The PDK used here is ASAP7 with modified .lib files: the timing, capacitance and power values were changed, while the .lef, .gds and wire RC files are unchanged. All results below are for the modified .lib, and differ from what the original PDK gives.

==> src/rtl/reg32_write_loader.sv <==
// Packs a little-endian byte stream into 32-bit words and writes them to consecutive register-file lines.
// The write strobe rises one cycle after the final byte is accepted. Optional parity checking is enabled by LOADER_PARITY_EN.
module reg32_write_loader #(
    parameter int LINES = 16,
    parameter int AW    = 4
) (
    input  logic          clk,
    input  logic          reset,
    input  logic          base_load,
    input  logic [AW-1:0] base_addr,
    input  logic          byte_valid,
    output logic          byte_ready,
    input  logic [7:0]    byte_in,
    input  logic          flush,
`ifdef LOADER_PARITY_EN
    input  logic          byte_par,
    output logic          par_err,
`endif
    output logic          write_en,
    output logic [AW-1:0] write_line,
    output logic [31:0]   data_out,
    output logic          busy,
    output logic          wrap_pulse
);

    typedef enum logic {COLLECT, WRITE} state_t;

    localparam logic [AW-1:0] LAST_LINE = AW'(LINES - 1);

    state_t        state, state_n;
    logic [1:0]    byte_cnt, byte_cnt_n;
    logic [31:0]   word_q, word_n, word_fill;
    logic [AW-1:0] ptr, ptr_n;
    logic          bad_q, bad_n, bad_word;
    logic          drop_q, drop_n;
    logic          write_en_n, wrap_n;
    logic [AW-1:0] line_n;
    logic [31:0]   data_n;
    logic          hs, byte_bad, finish_word;

    assign byte_ready = (state == COLLECT) && !reset && !base_load;
    assign hs         = byte_valid && byte_ready;
    assign busy       = (byte_cnt != 2'd0) || (state == WRITE);

`ifdef LOADER_PARITY_EN
    assign byte_bad = (byte_par != ^byte_in);
    assign par_err  = drop_q;
`else
    assign byte_bad = 1'b0;
`endif

    always_ff @(posedge clk) begin
        if (reset) begin
            state      <= COLLECT;
            byte_cnt   <= 2'd0;
            word_q     <= 32'd0;
            ptr        <= '0;
            bad_q      <= 1'b0;
            drop_q     <= 1'b0;
            write_en   <= 1'b0;
            write_line <= '0;
            data_out   <= 32'd0;
            wrap_pulse <= 1'b0;
        end else begin
            state      <= state_n;
            byte_cnt   <= byte_cnt_n;
            word_q     <= word_n;
            ptr        <= ptr_n;
            bad_q      <= bad_n;
            drop_q     <= drop_n;
            write_en   <= write_en_n;
            write_line <= line_n;
            data_out   <= data_n;
            wrap_pulse <= wrap_n;
        end
    end

    always_comb begin
        state_n    = state;
        byte_cnt_n = byte_cnt;
        word_n     = word_q;
        ptr_n      = ptr;
        bad_n      = bad_q;
        drop_n     = 1'b0;
        write_en_n = 1'b0;
        line_n     = write_line;
        data_n     = data_out;
        wrap_n     = 1'b0;

        // Unfilled lanes stay zero because word_q is cleared at every word boundary.
        word_fill = word_q;
        if (hs) begin
            word_fill[{byte_cnt, 3'b000} +: 8] = byte_in;
        end
        bad_word    = bad_q || (hs && byte_bad);
        finish_word = (hs && (byte_cnt == 2'd3)) || (flush && (hs || (byte_cnt != 2'd0)));

        case (state)
            COLLECT: begin
                if (base_load) begin
                    ptr_n      = base_addr;
                    byte_cnt_n = 2'd0;
                    word_n     = 32'd0;
                    bad_n      = 1'b0;
                end else if (finish_word) begin
                    state_n    = WRITE;
                    byte_cnt_n = 2'd0;
                    word_n     = 32'd0;
                    bad_n      = 1'b0;
                    if (bad_word) begin
                        drop_n = 1'b1;
                    end else begin
                        write_en_n = 1'b1;
                        line_n     = ptr;
                        data_n     = word_fill;
                        wrap_n     = (ptr == LAST_LINE);
                    end
                end else if (hs) begin
                    byte_cnt_n = byte_cnt + 2'd1;
                    word_n     = word_fill;
                    bad_n      = bad_word;
                end
            end
            WRITE: begin
                // A dropped word keeps its line so the next good word lands there.
                state_n = COLLECT;
                if (!drop_q) begin
                    ptr_n = ptr + AW'(1);
                end
            end
            default: state_n = COLLECT;
        endcase
    end

endmodule

==> config.mk <==
export PLATFORM = asap7
export DESIGN_NAME = reg32_write_loader
export DESIGN_NICKNAME = d
export VERILOG_FILES = /design/src/rtl/reg32_write_loader.sv
export SDC_FILE = /design/constraint.sdc
export NUM_CORES = 1
export LEC_CHECK = 0
export ABC_CLOCK_PERIOD_IN_PS = 720
export BUFFER_PORTS_ARGS = -buffer_cell BUFx2_ASAP7_75t_R
export CAP_MARGIN = 0
export CORE_UTILIZATION = 45
export CORNER = WC
export DETAILED_ROUTE_END_ITERATION = 16
export GPL_TIMING_DRIVEN = 0
export PLACE_DENSITY = 0.77
export SLEW_MARGIN = 40
export SYNTH_ARGS = -nofsm -noshare
export SYNTH_HDL_FRONTEND = slang
export SYNTH_SLANG_ARGS = --single-unit
export TNS_END_PERCENT = 100
export WC_NLDM_LIB_FILES = /design/modified/asap7sc7p5t_AO_RVT_SS_nldm_211120.lib /design/modified/asap7sc7p5t_INVBUF_RVT_SS_nldm_220122.lib /design/modified/asap7sc7p5t_OA_RVT_SS_nldm_211120.lib /design/modified/asap7sc7p5t_SIMPLE_RVT_SS_nldm_211120.lib /design/modified/asap7sc7p5t_SEQ_RVT_SS_nldm_220123.lib
==> constraint.sdc <==
# times in ps, capacitances in fF
create_clock -name clk -period 720 [get_ports clk]
set_input_delay 216 -clock clk [delete_from_list [all_inputs] [get_ports clk]]
set_output_delay 216 -clock clk [all_outputs]
set_load 5 [all_outputs]
==> asap7_excerpts/config.mk <==
# Some lines of asap7/config.mk
# A value set with ?= is a default, which the design's own settings replace.
export DONT_USE_CELLS          = *x1p*_ASAP7* *xp*_ASAP7*
export DONT_USE_CELLS          += SDF* ICG*
export IO_PLACER_H             ?= M4
export IO_PLACER_V             ?= M5
export PLACE_DENSITY ?= 0.60
export MIN_ROUTING_LAYER       ?= M2
export MIN_CLK_ROUTING_LAYER   ?= M4
export MAX_ROUTING_LAYER       ?= M7
==> asap7_excerpts/tech.lef <==
# Some lines of asap7/lef/asap7_tech_1x_201209.lef
LAYER M1
  TYPE ROUTING ;
  DIRECTION VERTICAL ;
  PITCH 0.036 ;
  WIDTH 0.018 ;
END M1
LAYER M2
  TYPE ROUTING ;
  DIRECTION HORIZONTAL ;
  WIDTH 0.018 ;
  PITCH 0.045 0.036 ;
END M2
LAYER M3
  TYPE ROUTING ;
  DIRECTION VERTICAL ;
  PITCH 0.036 ;
  WIDTH 0.018 ;
END M3
LAYER M4
  TYPE ROUTING ;
  DIRECTION HORIZONTAL ;
  PITCH 0.048 ;
  WIDTH 0.024 ;
END M4
LAYER M5
  TYPE ROUTING ;
  DIRECTION VERTICAL ;
  PITCH 0.048 ;
  WIDTH 0.024 ;
END M5
LAYER M6
  TYPE ROUTING ;
  DIRECTION HORIZONTAL ;
  PITCH 0.064 ;
  WIDTH 0.032 ;
END M6
LAYER M7
  TYPE ROUTING ;
  DIRECTION VERTICAL ;
  PITCH 0.064 ;
  WIDTH 0.032 ;
  TYPE ROUTING ;
  DIRECTION VERTICAL ;
END M7
# Some lines of asap7/lef/asap7sc7p5t_28_R_1x_220121a.lef
SITE asap7sc7p5t
  CLASS CORE ;
  SIZE 0.054 BY 0.270 ;
END asap7sc7p5t
==> asap7_excerpts/setRC.tcl <==
# Some lines of asap7/setRC.tcl
# kohm/um and fF/um, for estimates until the routed wires are extracted.
set_layer_rc -layer M2 -resistance 4.62311E-02 -capacitance 1.84542E-01
set_layer_rc -layer M3 -resistance 3.63251E-02 -capacitance 1.53955E-01
set_layer_rc -layer M4 -resistance 2.03083E-02 -capacitance 1.89434E-01
set_layer_rc -layer M5 -resistance 1.93005E-02 -capacitance 1.71593E-01
set_layer_rc -layer M6 -resistance 1.18619E-02 -capacitance 1.76146E-01
set_layer_rc -layer M7 -resistance 1.25311E-02 -capacitance 1.47030E-01
set_wire_rc -signal -resistance 3.23151E-02 -capacitance 1.73323E-01
set_wire_rc -clock -resistance 5.13971E-02 -capacitance 1.44549E-01
==> asap7_excerpts/modified/cells.lib <==
/* Modified .lib (not the original ASAP7 values) */
/* An excerpt, not the whole library; the values are the modified ones that the flow read. It holds,
   for a selection of cell families, the type with the most instances after synthesis of run 1. It
   also covers part of the worst setup path after layout of run 1. Some of that path's arcs have
   their delay table, with only the index points near the path's slews and loads. The other tables
   are samples, cut to their first index points. Units and nominal conditions, the same in each
   file, are given once. Other cells, attributes and tables are omitted. */
/* /design/modified/asap7sc7p5t_AO_RVT_SS_nldm_211120.lib (modified) */
library (asap7sc7p5t_AO_RVT_SS_nldm_211120) {
  delay_model : table_lookup;
  capacitive_load_unit (1,ff);
  leakage_power_unit : "1pW";
  time_unit : "1ps";
  voltage_unit : "1V";
  nom_voltage : 0.63;
  lu_table_template (delay_template_7x7_x1) {
    variable_1 : input_net_transition;
    variable_2 : total_output_net_capacitance;
  }
  power_lut_template (power_template_7x7_x1) {
    variable_1 : input_transition_time;
    variable_2 : total_output_net_capacitance;
  }
  cell (AO21x1_ASAP7_75t_R) {
    area : 0.08748;
    leakage_power () {
      value : 813.741;
    }
    pin (Y) {
      direction : output;
      function : "(A1 * A2) + (B)";
      timing () {
        related_pin : "A1";
        timing_sense : positive_unate;
        timing_type : combinational;
        cell_rise (delay_template_7x7_x1) {
          index_1 ("5, 10, 20");
          index_2 ("0.72, 1.44");
          values ( \
            "17.6619, 21.4202", \
            "18.5657, 22.3263", \
            "20.3138, 24.0498" \
          );
        }
      }
      internal_power () {
        related_pin : "B";
        when : "(!A1 * !A2)";
        rise_power (power_template_7x7_x1) {
          index_1 ("5, 10, 20");
          index_2 ("0.72, 1.44, 2.88");
          values ( \
            "0.0858701, 0.088687, 0.0908398", \
            "0.0833827, 0.0863087, 0.0886649", \
            "0.0788094, 0.0813983, 0.0843298" \
          );
        }
      }
    }
    pin (A1) {
      direction : input;
      capacitance : 0.591682;
    }
    pin (A2) {
      direction : input;
      capacitance : 0.60749;
    }
    pin (B) {
      direction : input;
      capacitance : 0.608512;
    }
  }
}
/* /design/modified/asap7sc7p5t_INVBUF_RVT_SS_nldm_220122.lib (modified) */
library (asap7sc7p5t_INVBUF_RVT_SS_nldm_211120) {
  lu_table_template (delay_template_7x7_x1) {
    variable_1 : input_net_transition;
    variable_2 : total_output_net_capacitance;
  }
  cell (BUFx2_ASAP7_75t_R) {
    area : 0.0729;
    leakage_power () {
      value : 1433.28;
    }
    pin (Y) {
      direction : output;
      function : "A";
      timing () {
        related_pin : "A";
        timing_sense : positive_unate;
        timing_type : combinational;
        cell_rise (delay_template_7x7_x1) {
          index_1 ("20, 40");
          index_2 ("2.88, 5.76, 11.52, 23.04");
          values ( \
            "20.0471, 25.5587, 36.2121, 57.3027", \
            "23.9377, 29.4544, 40.0599, 61.1559" \
          );
        }
        cell_fall (delay_template_7x7_x1) {
          index_1 ("5, 10, 20");
          index_2 ("2.88, 5.76");
          values ( \
            "18.4323, 22.935", \
            "19.3654, 23.8746", \
            "21.436, 25.9391" \
          );
        }
      }
    }
    pin (A) {
      direction : input;
      capacitance : 0.612865;
    }
  }
  cell (INVx1_ASAP7_75t_R) {
    area : 0.04374;
    leakage_power () {
      value : 466.724;
    }
    pin (Y) {
      direction : output;
      function : "!A";
    }
    pin (A) {
      direction : input;
      capacitance : 0.625067;
    }
  }
  cell (INVx3_ASAP7_75t_R) {
    area : 0.0729;
    pin (Y) {
      direction : output;
      function : "!A";
      timing () {
        related_pin : "A";
        timing_sense : negative_unate;
        timing_type : combinational;
        cell_rise (delay_template_7x7_x1) {
          index_1 ("10, 20, 40, 80");
          index_2 ("1.44, 2.88, 5.76, 11.52");
          values ( \
            "8.76194, 11.6442, 17.3672, 28.5853", \
            "11.5139, 15.0139, 20.613, 31.9307", \
            "15.1734, 20.0378, 27.3612, 38.8496", \
            "19.7857, 26.54, 36.8836, 51.8607" \
          );
        }
      }
    }
    pin (A) {
      direction : input;
      capacitance : 1.77354;
    }
  }
}
/* /design/modified/asap7sc7p5t_OA_RVT_SS_nldm_211120.lib (modified) */
library (asap7sc7p5t_OA_RVT_SS_nldm_211120) {
  lu_table_template (delay_template_7x7_x1) {
    variable_1 : input_net_transition;
    variable_2 : total_output_net_capacitance;
  }
  power_lut_template (power_template_7x7_x1) {
    variable_1 : input_transition_time;
    variable_2 : total_output_net_capacitance;
  }
  cell (OAI22x1_ASAP7_75t_R) {
    area : 0.1458;
    leakage_power () {
      value : 2144.13;
    }
    pin (Y) {
      direction : output;
      function : "(!A1 * !A2) + (!B1 * !B2)";
      timing () {
        related_pin : "A1";
        timing_sense : negative_unate;
        timing_type : combinational;
        cell_rise (delay_template_7x7_x1) {
          index_1 ("5, 10, 20");
          index_2 ("0.72, 1.44, 2.88");
          values ( \
            "10.5837, 13.8589, 20.2737", \
            "11.4037, 14.7146, 21.1771", \
            "13.0213, 16.3159, 22.8448" \
          );
        }
      }
      internal_power () {
        related_pin : "B2";
        when : "(!A1 * A2 * !B1)";
        rise_power (power_template_7x7_x1) {
          index_1 ("5, 10");
          index_2 ("0.72, 1.44, 2.88");
          values ( \
            "0.204512, 0.20516, 0.205737", \
            "0.202018, 0.202349, 0.203755" \
          );
        }
      }
    }
    pin (A1) {
      direction : input;
      capacitance : 0.956782;
    }
    pin (A2) {
      direction : input;
      capacitance : 1.09105;
    }
    pin (B1) {
      direction : input;
      capacitance : 0.873169;
    }
    pin (B2) {
      direction : input;
      capacitance : 1.00732;
    }
  }
}
/* /design/modified/asap7sc7p5t_SIMPLE_RVT_SS_nldm_211120.lib (modified) */
library (asap7sc7p5t_SIMPLE_RVT_SS_nldm_211120) {
  lu_table_template (delay_template_7x7_x1) {
    variable_1 : input_net_transition;
    variable_2 : total_output_net_capacitance;
  }
  cell (AND3x1_ASAP7_75t_R) {
    area : 0.08748;
    pin (Y) {
      direction : output;
      function : "(A * B * C)";
      timing () {
        related_pin : "C";
        timing_sense : positive_unate;
        timing_type : combinational;
        cell_rise (delay_template_7x7_x1) {
          index_1 ("10, 20, 40, 80");
          index_2 ("0.72, 1.44");
          values ( \
            "31.8421, 37.1498", \
            "33.7126, 38.9956", \
            "37.1104, 42.414", \
            "42.6071, 48.0593" \
          );
        }
      }
    }
    pin (A) {
      direction : input;
      capacitance : 0.641942;
    }
    pin (B) {
      direction : input;
      capacitance : 0.598026;
    }
    pin (C) {
      direction : input;
      capacitance : 0.597101;
    }
  }
  cell (AND4x1_ASAP7_75t_R) {
    area : 0.10206;
    leakage_power () {
      value : 664.032;
    }
    pin (Y) {
      direction : output;
      function : "(A * B * C * D)";
    }
    pin (A) {
      direction : input;
      capacitance : 0.647081;
    }
    pin (B) {
      direction : input;
      capacitance : 0.597801;
    }
    pin (C) {
      direction : input;
      capacitance : 0.593552;
    }
    pin (D) {
      direction : input;
      capacitance : 0.615983;
    }
  }
  cell (NAND2x1_ASAP7_75t_R) {
    area : 0.08748;
    leakage_power () {
      value : 458.955;
    }
    pin (Y) {
      direction : output;
      function : "(!A) + (!B)";
      timing () {
        related_pin : "A";
        timing_sense : negative_unate;
        timing_type : combinational;
        cell_rise (delay_template_7x7_x1) {
          index_1 ("5, 10");
          index_2 ("0.72, 1.44");
          values ( \
            "9.51061, 12.5263", \
            "10.5553, 13.5968" \
          );
        }
      }
    }
    pin (A) {
      direction : input;
      capacitance : 0.850907;
    }
    pin (B) {
      direction : input;
      capacitance : 0.850488;
    }
  }
  cell (NOR2x1_ASAP7_75t_R) {
    area : 0.08748;
    leakage_power () {
      value : 581.588;
    }
    pin (Y) {
      direction : output;
      function : "(!A * !B)";
      timing () {
        related_pin : "A";
        timing_sense : negative_unate;
        timing_type : combinational;
        cell_rise (delay_template_7x7_x1) {
          index_1 ("5, 10, 20");
          index_2 ("0.72, 1.44");
          values ( \
            "9.76129, 13.0164", \
            "10.9038, 14.183", \
            "12.8815, 16.1853" \
          );
        }
      }
    }
    pin (A) {
      direction : input;
      capacitance : 0.864989;
    }
    pin (B) {
      direction : input;
      capacitance : 0.879202;
    }
  }
  cell (OR3x1_ASAP7_75t_R) {
    area : 0.08748;
    leakage_power () {
      value : 576.835;
    }
    pin (Y) {
      direction : output;
      function : "(A) + (B) + (C)";
      timing () {
        related_pin : "A";
        timing_sense : positive_unate;
        timing_type : combinational;
        cell_rise (delay_template_7x7_x1) {
          index_1 ("5, 10");
          index_2 ("0.72, 1.44, 2.88");
          values ( \
            "10.7804, 13.5115, 18.7448", \
            "11.7578, 14.5023, 19.7602" \
          );
        }
      }
    }
    pin (A) {
      direction : input;
      capacitance : 0.587622;
    }
    pin (B) {
      direction : input;
      capacitance : 0.546666;
    }
    pin (C) {
      direction : input;
      capacitance : 0.547224;
    }
  }
  cell (XOR2x2_ASAP7_75t_R) {
    area : 0.16038;
    leakage_power () {
      value : 2304.07;
    }
    pin (Y) {
      direction : output;
      function : "(A * !B) + (!A * B)";
      timing () {
        related_pin : "A";
        timing_sense : positive_unate;
        timing_type : combinational;
        when : "!B";
        cell_rise (delay_template_7x7_x1) {
          index_1 ("5, 10, 20");
          index_2 ("1.44, 2.88");
          values ( \
            "23.3256, 27.6369", \
            "24.3541, 28.6562", \
            "26.1258, 30.4278" \
          );
        }
      }
    }
    pin (A) {
      direction : input;
      capacitance : 0.847255;
    }
    pin (B) {
      direction : input;
      capacitance : 0.901156;
    }
  }
}
/* /design/modified/asap7sc7p5t_SEQ_RVT_SS_nldm_220123.lib (modified) */
library (asap7sc7p5t_SEQ_RVT_SS_nldm_220123) {
  lu_table_template (delay_template_7x7) {
    variable_1 : input_net_transition;
    variable_2 : total_output_net_capacitance;
  }
  power_lut_template (passive_power_template_7x1) {
    variable_1 : input_transition_time;
  }
  cell (DFFHQNx1_ASAP7_75t_R) {
    area : 0.2916;
    leakage_power () {
      value : 1416.71;
    }
    pin (QN) {
      direction : output;
      function : "IQN";
      timing () {
        related_pin : "CLK";
        timing_sense : non_unate;
        timing_type : rising_edge;
        cell_rise (delay_template_7x7) {
          index_1 ("5, 10, 20");
          index_2 ("0.72, 1.44");
          values ( \
            "45.4697, 50.5129", \
            "46.6623, 51.7021", \
            "49.0913, 54.1278" \
          );
        }
      }
    }
    pin (CLK) {
      direction : input;
      capacitance : 0.460037;
      internal_power () {
        when : "(!D * !QN)";
        fall_power (passive_power_template_7x1) {
          index_1 ("5, 10, 20");
          values ( \
            "0.415198, 0.413263, 0.409494" \
          );
        }
      }
    }
    pin (D) {
      direction : input;
      capacitance : 0.540468;
    }
    ff (IQN,IQNN) {
      clocked_on : "CLK";
      next_state : "!D";
    }
  }
}
# results with the modified .lib
==> After elaboration in Yosys (flattened, before gate mapping) <==
Index checks and enable logic that the tools add are counted.
{ "totals": {"word_cells": 60, "out_inout_bits": 40, "regBits": 79} }
{ "op_classes": {"bitwise_logic": 4, "n_reduce_logical": 19, "n_eq_ne": 4, "add_sub_neg": 3, "muxes": 18, "n_shift": 2} }
{ "op_table": {"columns": ["operator", "count"], "rows": [
  ["2-to-1 mux 32 bit", 4],
  ["bitwise mux 32 bit", 1],
  ["variable shift 8 x 7 -> 32 bit (first input constant)", 1],
  ["indexed part select 8 x 7 -> 32 bit", 1],
  ["2-to-1 mux 4 bit", 2],
  ["case mux 4 bit (2 select lines)", 1],
  ["negator 5 -> 7 bit", 1],
  ["2-to-1 mux 1 bit", 6],
  ["2-to-1 mux 2 bit", 3],
  ["AND reduction 2 bit", 3],
  ["logical AND 1 bit", 5],
  ["OR reduction 5 bit", 1],
  ["adder 4 x 1 -> 4 bit (second input constant)", 1],
  ["equality test 4 bit (second input constant)", 1],
  ["!= test 2 bit (second input constant)", 2],
  ["inverter 1 bit", 4],
  ["AND reduction 4 bit", 1],
  ["nonzero test 2 bit", 2],
  ["OR reduction 4 bit", 1],
  ["logical OR 1 bit", 3],
  ["nonzero test 3 bit", 1],
  ["adder 2 x 1 -> 2 bit (second input constant)", 1],
  ["equality test 2 bit (second input constant)", 1],
  ["zero test 1 bit", 2],
  ["case mux 1 bit (2 select lines)", 1]
]} }

==> Depth between registers and ports, before layout <==
Gate-level depths: netlist of run 1.
{ "depth": {"word_depth": 10, "depth_mapped": 9, "ltp_nobuf": 5} }

==> Worst setup path before layout of run 1 <==
Ideal clock, no wire load.
{ "synth_path": {"path_kind": "in2out", "startpoint": "input port reset", "endpoint": "output port byte_ready", "cell_stages": 4, "n_path_buf": 2, "arrival_ps": 336.8, "slack_ps": 167.2, "required_time_ps": 504.0, "path_cell_list": "INVx3 > BUFx2 > BUFx2 > AND3x1"} }
{ "synth_between": {"elab_chain_len": 3} }
{ "synth_lines": {"columns": ["element", "line_no", "text"], "rows": [
  ["from (decl)", "8", "input logic reset,"],
  ["zero test 1 bit", "41", "assign byte_ready = (state == COLLECT) && !reset && !base_load;"],
  ["logical AND 1 bit (2 in series)", "41", null],
  ["to (decl)", "12", "output logic byte_ready,"]
]} }
No other way between the ends.

==> Worst setup path in the final report of run 1 <==
Same ends and word-level chain as after synthesis.

==> The excerpt's cells in the synthesized netlist of run 1 <==
{ "synth_cells_by_type": {"columns": ["cell", "count", "total_area_um2"], "rows": [
  ["DFFHQNx1", 77, 22.453],
  ["AO21x1", 58, 5.074],
  ["INVx1", 56, 2.449],
  ["BUFx2", 48, 3.499],
  ["OAI22x1", 25, 3.645],
  ["OR3x1", 21, 1.837],
  ["NOR2x1", 20, 1.750],
  ["AND4x1", 18, 1.837],
  ["NAND2x1", 18, 1.575],
  ["AND3x1", 8, 0.700],
  ["XOR2x2", 1, 0.160],
  ["INVx3", 1, 0.073],
  ["types not in the excerpt (18)", 81, 10.439],
  ["all cells", 432, 55.491]
]} }

==> Worst setup path after layout of run 1, arc by arc <==
With extracted wires. A load is pins plus wire; the timer also models wire resistance, so a delay can differ from the table's value at that load.
{ "layout_path_start": {"path_kind": "in2out", "port_arrival_ps": 216.0} }
{ "layout_arcs": {"columns": ["cell", "pins", "edge_in_out", "input_wire_delay_ps", "input_slew_ps", "fanout", "output_load_fF", "arc_delay_ps"], "rows": [
  ["BUFx2", "A->Y", "fall->fall", 0.1, 0.2, 5, 5.34, 20.8],
  ["INVx3", "A->Y", "fall->rise", 1.0, 20.7, 6, 4.72, 18.6],
  ["BUFx2", "A->Y", "rise->rise", 0.4, 25.4, 10, 7.73, 29.4],
  ["BUFx2", "A->Y", "rise->rise", 1.3, 36.6, 10, 6.73, 30.2],
  ["AND3x1", "C->Y", "rise->rise", 1.0, 31.9, 1, 0.88, 36.9],
  ["BUFx2", "A->Y", "rise->rise", 0.1, 20.1, 1, 5.18, 24.2]
]} }
{ "layout_path_end": {"arrival_ps": 380.5, "required_time_ps": 504.0, "slack_ps": 123.5} }

# results with the modified .lib
==> reports/results.ini, run 1 <==
[global_routing]
grt_first_pass_wirelength_um=1830
grt_max_degree=14
grt_pass1_vias=3878
grt_overflow=0
track_usage_pct=8.45

[timing]
fin_ws_ps=124
max_slew.worst_pin.slew_ps=87.7
hold_viol=0
fin_crit_sh_pct=82.8
fmax_ghz=1.68
min_period_ps=596
skew_ps=3.67
slew_violations=0
rsz0062_at_grt=no
fin_setup_tns_ps=0
finalSetupViolCount=0
relSlewSlack_pct=72.6

[yosys]
synth_fp_nets=449
syn_avg_cell_area_um2=0.128
netlist_area_um2=55.5
synth_warnings=1
synth-seq-area-share_pct=40.5
synth_cells=432
synth_seq_cells=77
yosysUniqueCellTypes=30

[power_and_ir_drop]
cellLeakagePower_nw=540
power_density_nw_per_um2=3070
ir_worst_vdd_mv=1.81

[setup_path]
critPathMaxFanout=10
crit_start=reset
path_buf_inv=5
crit_required_ps=504
cp_common_cell=BUFx2
arrival_ps=380
max_stage_delay_ps=37
cp-end-kind=primary output
worstPathCellList=BUFx2 > INVx3 > BUFx2 > BUFx2 > AND3x1 > BUFx2
path_delay_family=buffers and inverters
crit_path_start_kind=input pin
criticalPathCategory=input pin to primary output
rr_startpoint=byte_cnt[0]
crit_path_top_delay_cell=AND3x1

[detailed_routing]
drt_iter0_drc=117
drt-m2-wl_um=421
routed_wl_um=1150
m4WireLength_um=98
first_pass_iters=4
remaining_drc_errors=0
avgViaCountPerCell=6.94
antenna_left=0
num_vias=4055
drt-wirelength-per-cell_um=1.96
m3RoutedLength_um=576

[die]
die_w_um=13.1
num_rows=40
core_area_um2=120
die_h_um=13.1
pin_count=57
design.die.area_um2=172
floorplan.initialDensity_pct=46.4

[finish]
diodes=0
drive_gt1_share_pct=34.7
nNetsFinal=516
areaGrowthSynthToFinish_pct=15.2
final_cell_area_um2=63.9

[clocking]
worstSkewPairLatency_ps=52
cts-root-buf=BUFx4
cts_tree=done
cts_resized=0
hold_buffers=0
cts-htree-levels=3
cts_buffers=9
cts_setup_buffers=0
cts_num_sinks=77
path_clk_slew_ps=22
cts_buffer_depth=2

[placed_design]
port_buffers=56
dp_slack_ps=125
place_congestion=0.574
placed_area_um2=61.9
hpwlAfterDp_um=878

[min_path]
hold_class=flip-flop to flip-flop
hp-start=word_q[12]

[status]
status=finished clean

[run]
cap_violations=0

==> cell usage in the layout, fill, tap and decap left out, types with 3 or more instances in the layout <==
cell,netlist,routed
AND2x2,6,6
AND3x1,8,8
AND4x1,18,18
AO21x1,58,58
AOI211x1,16,16
BUFx2,48,104
BUFx3,5,5
BUFx4,0,9
BUFx6f,3,3
DFFHQNx1,77,77
INVx1,56,56
INVx3,1,4
NAND2x1,18,18
NOR2x1,20,20
OA211x2,25,25
OA21x2,6,6
OAI21x1,8,8
OAI22x1,25,25
OR3x1,21,21
==> sequential cells by signal, indices dropped and copies added (netlist names) <==
| register | cells |
|---|---|
| byte_cnt | 2 |
| wrap_pulse | 1 |
| write_en | 1 |
| data_out | 32 |
| write_line | 4 |
| state | 1 |
| ptr | 4 |
| word_q | 32 |
==> synth_stat cells <==
cell | number | area, um2
AO211x2 | 1 | 0.233
OA211x2 | 25 | 2.92
BUFx3 | 5 | 0.437
BUFx5 | 1 | 0.117
OA21x2 | 6 | 0.612
AND3x2 | 1 | 0.102
AND2x2 | 6 | 0.525
BUFx12f | 1 | 0.262
OR3x1 | 21 | 1.84
AOI21x1 | 1 | 0.117
OR5x1 | 1 | 0.117
AND3x4 | 1 | 0.204
INVx3 | 1 | 0.0729
AO21x1 | 58 | 5.07
AO32x1 | 1 | 0.117
AOI211x1 | 16 | 2.80
NOR2x1 | 20 | 1.75
AND4x1 | 18 | 1.84
DFFHQNx1 | 77 | 22.5
INVx1 | 56 | 2.45
OAI21x1 | 8 | 0.933
OR4x1 | 1 | 0.102
BUFx2 | 48 | 3.50
BUFx6f | 3 | 0.437
XOR2x2 | 1 | 0.160
OAI22x1 | 25 | 3.65
AND3x1 | 8 | 0.700
INVx2 | 2 | 0.117
NAND2x1 | 18 | 1.57
AND5x2 | 1 | 0.292
==> cell families after synthesis <==
logic type,Yosys count,synth area share [%]
compound gates,141,29.6
xor+xnor,1,0.289
buf+inv,117,13.3
flops,77,40.5
simple gates,96,16.3
==> layer usage <==
layer,vias to the layer above,part of all wire [%],track usage [%]
M7,-,0,0
M6,0,0,0
M5,0,4.3,3.06
M4,54,8.6,2.35
M3,225,50,17.4
M2,2175,37,18.4
M1,1601,-,-
==> metrics by stage <==
| stage | utilization [%] | instances | hold WS (ps) | total power [W] |
|---|---|---|---|---|
| after global routing | 53.5 | 584 | 50.2 | 0.000201 |
| after CTS | 53.5 | 584 | 49.1 | 0.000197 |
| final | 53.5 | 584 | 49.4 | 0.000196 |
| after global placement | 51.8 | 568 | 48.7 | 0.000128 |
| after detailed placement | 51.8 | 568 | 49.2 | 0.000128 |
| after floorplan | - | 432 | 47.6 | 0.000121 |
==> area by class of cell <==
type,instances,area (um2)
buffer,58,4.75
clock buffer,12,1.71
clock inverter,4,0.306
fill,634,55.6
inverter,59,2.64
multi-input combinational,238,25.6
sequential,77,22.5
tap,80,2.33
timing repair buffer,56,4.08
==> path summary, 6_finish.rpt <==
check	slack, ps	cells past startpoint	to
worst max register to register	413	6	word_q[10]
worst min register to register	49	1	word_q[12]
worst min-delay path	49	1	word_q[12]
worst max-delay path	124	6	byte_ready
==> power breakdown <==
part | switching, W | total, W | internal, W | leakage (nW)
Combinational | 0.0000179 | 0.0000285 | 0.0000101 | 424
Clock | 0.0000370 | 0.0000709 | 0.0000339 | 26.9
Sequential | 0.00000135 | 0.0000966 | 0.0000951 | 88.7
Total | 0.0000563 | 0.000196 | 0.000139 | 540
(Power assumes the default switching activity.)
==> run 2, diff against run 1 <==
--- a/config.mk
+++ b/config.mk
@@ -5,14 +5,14 @@
 export SDC_FILE = /design/constraint.sdc
 export NUM_CORES = 1
 export LEC_CHECK = 0
-export ABC_CLOCK_PERIOD_IN_PS = 720
+export ABC_CLOCK_PERIOD_IN_PS = 510
 export BUFFER_PORTS_ARGS = -buffer_cell BUFx2_ASAP7_75t_R
 export CAP_MARGIN = 0
 export CORE_UTILIZATION = 45
 export CORNER = WC
 export DETAILED_ROUTE_END_ITERATION = 16
 export GPL_TIMING_DRIVEN = 0
-export PLACE_DENSITY = 0.77
+export PLACE_DENSITY = 0.8
 export SLEW_MARGIN = 40
 export SYNTH_ARGS = -nofsm -noshare
 export SYNTH_HDL_FRONTEND = slang
==> constraint.sdc (replaced) <==
# times in ps, capacitances in fF
create_clock -name clk -period 510 [get_ports clk]
set_input_delay 153 -clock clk [delete_from_list [all_inputs] [get_ports clk]]
set_output_delay 153 -clock clk [all_outputs]
set_load 5 [all_outputs]
# results with the modified .lib
==> run 2 against run 1 <==
  * Sequential power up 41%
  * Critical path depth unchanged
  * Cell area grew 0.30%
  * Non-clock buffer count unchanged
  * Clock skew rose by 0.51 ps
  * Critical endpoint unchanged
  * Global-route usage shrank 0.22 points
  * Die area did not move
  * Cell count unchanged
==> reports/results.ini, run 2 (synthesis gave the netlist of run 1 again) <==
[status]
status=finished clean

[setup_path]
criticalPathCategory=input pin to primary output
path_delay_family=buffers and inverters
cp_common_cell=BUFx2
path_buf_inv=5  ; unchanged
crit_path_top_delay_cell=AND3x1
max_stage_delay_ps=37  ; about the same
reg2reg_to=word_q[9]
crit_start=reset
rrSetupSlack_ps=205  ; -208 ps
endpoint=byte_ready
crit_path_start_kind=input pin
cp-end-kind=primary output
critPathMaxFanout=10  ; unchanged
arrival_ps=317  ; -64 ps
crit_required_ps=357  ; -147 ps
rr_startpoint=byte_cnt[0]
cp_num_cells=6  ; unchanged
worstPathCellList=BUFx2 > INVx3 > BUFx2 > BUFx2 > AND3x1 > BUFx2
reg2reg_depth=6  ; unchanged

[die]
floorplan.initialDensity_pct=46.4  ; unchanged
die_w_um=13.1  ; unchanged
pin_count=57  ; unchanged
core_area_um2=120  ; unchanged
num_rows=40  ; unchanged
die_h_um=13.1  ; unchanged
design.die.area_um2=172  ; unchanged

[clocking]
hold_buffers=0  ; unchanged
cts-htree-levels=3  ; unchanged
cts-root-buf=BUFx4
cts_buffer_depth=2  ; unchanged
path_clk_slew_ps=22  ; about the same
cts_setup_buffers=0  ; unchanged
cts_buffers=9  ; unchanged
cts_resized=0  ; unchanged
worstSkewPairLatency_ps=53  ; about the same
cts_tree=done
cts_num_sinks=77  ; unchanged

[finish]
drive_gt1_share_pct=34.7  ; unchanged
nNetsFinal=516  ; unchanged
final_common_cell=BUFx2
largest_registers=data_out x32, word_q x32
regArea_um2=22.5  ; unchanged
layout_common_cells=BUFx2, DFFHQNx1, AO21x1
fill_cells=560  ; -12%
multi_input_area_um2=25.6  ; unchanged
diodes=0  ; unchanged
areaGrowthSynthToFinish_pct=15.5

[timing]
slew_violations=0  ; unchanged
fmax_ghz=2.13
skew_ps=4.18  ; +0.505 ps
min_period_ps=470
relSlewSlack_pct=72.7  ; +0.15 points
fin_ws_ps=40.1  ; -83.4 ps
hold_viol=0  ; unchanged
finalSetupViolCount=0  ; unchanged
fin_crit_sh_pct=92.1
rsz0062_at_grt=no
fin_setup_tns_ps=0  ; unchanged
max_slew.worst_pin.slew_ps=87.2  ; -0.466 ps

[global_routing]
grt_pass1_vias=3790  ; -2.3%
grt_first_pass_wirelength_um=1800  ; -1.3%
grt_max_degree=15  ; +1
track_usage_pct=8.22  ; -0.22 points
grt_overflow=0  ; unchanged

[detailed_routing]
first_pass_iters=3  ; -1
drt-wirelength-per-cell_um=1.93  ; -1.4%
avgViaCountPerCell=7.03  ; +1.3%
routed_wl_um=1130  ; -1.4%
num_vias=4106  ; +1.3%
remaining_drc_errors=0  ; unchanged
antenna_left=0  ; unchanged
drt_iter0_drc=53  ; -55%

[placed_design]
dp_slack_ps=41.2  ; -84.0 ps
hpwlAfterDp_um=878  ; unchanged
port_buffers=56  ; unchanged
place_congestion=0.581  ; +1.2%

[run]
cap_violations=0  ; unchanged

[power_and_ir_drop]
switching_power_w=0.0000820  ; +46%
switching_share_pct=29.6  ; +0.89 points
power.internal_w=0.000194  ; +40%
power_density_nw_per_um2=4320  ; +41%
combPwrFrac_pct=14.5  ; about the same
ir_worst_vdd_mv=3.25  ; +80%
cellLeakagePower_nw=540  ; about the same
clock_power_share_pct=36.3  ; about the same
p_seq_share_pct=49.2  ; about the same

[min_path]
hold_class=flip-flop to flip-flop
whs_path_depth=1  ; unchanged

## run 2: power groups by stage
| stage | clock [W] | combinational (W) | sequential (W) |
|---|---|---|---|
| floorplan | 0 | 0.0000308 | 0.000140 |
| global placement | 0 | 0.0000396 | 0.000140 |
| detailed placement | 0 | 0.0000399 | 0.000140 |
| CTS | 0.000101 | 0.0000401 | 0.000136 |
| global route | 0.000105 | 0.0000418 | 0.000136 |
| finish | 0.000101 | 0.0000400 | 0.000136 |
## run 2: worst min-delay path by stage
stage / startpoint / to
3_3_place_gp: word_q[9] / word_q[9]
3_5_place_dp: word_q[9] / word_q[9]
5_1_grt: word_q[9] / word_q[9]
4_1_cts: word_q[9] / word_q[9]
2_1_floorplan: word_q[15] / word_q[15]
6_report: word_q[11] / word_q[11]
## run 2: per-stage QoR
stage	util, %	power [W]	instances	cell area (um2)	hold slack, ps
4_1_cts	53.6	0.000277	584	64.1	49.1
6_report	53.6	0.000277	584	64.1	49.2
3_5_place_dp	51.8	0.000180	568	61.9	49.2
3_3_place_gp	51.8	0.000180	568	61.9	48.7
5_1_grt	53.6	0.000283	584	64.1	49.9
2_1_floorplan	-	0.000171	432	55.5	47.6
## run 2: final cells by class
cell class / count / share of cell area, %
multi-input cells: 238 / 40.0
flip-flops and latches: 77 / 35.0
plain buffers: 58 / 7.41
repair buffers: 56 / 6.37
inverters: 59 / 4.12
well taps: 80 / 3.64
clock buffers: 11 / 2.43
clock inverters: 5 / 1.00
## run 2: metal layers
layer	wire length, um	GRT usage (%)	up-vias
M4	93	2.06	52
M2	407	17.8	2227
M6	0	0	0
M7	0	0	-
M1	-	-	1601
M3	582	17.4	224
M5	44	2.67	2
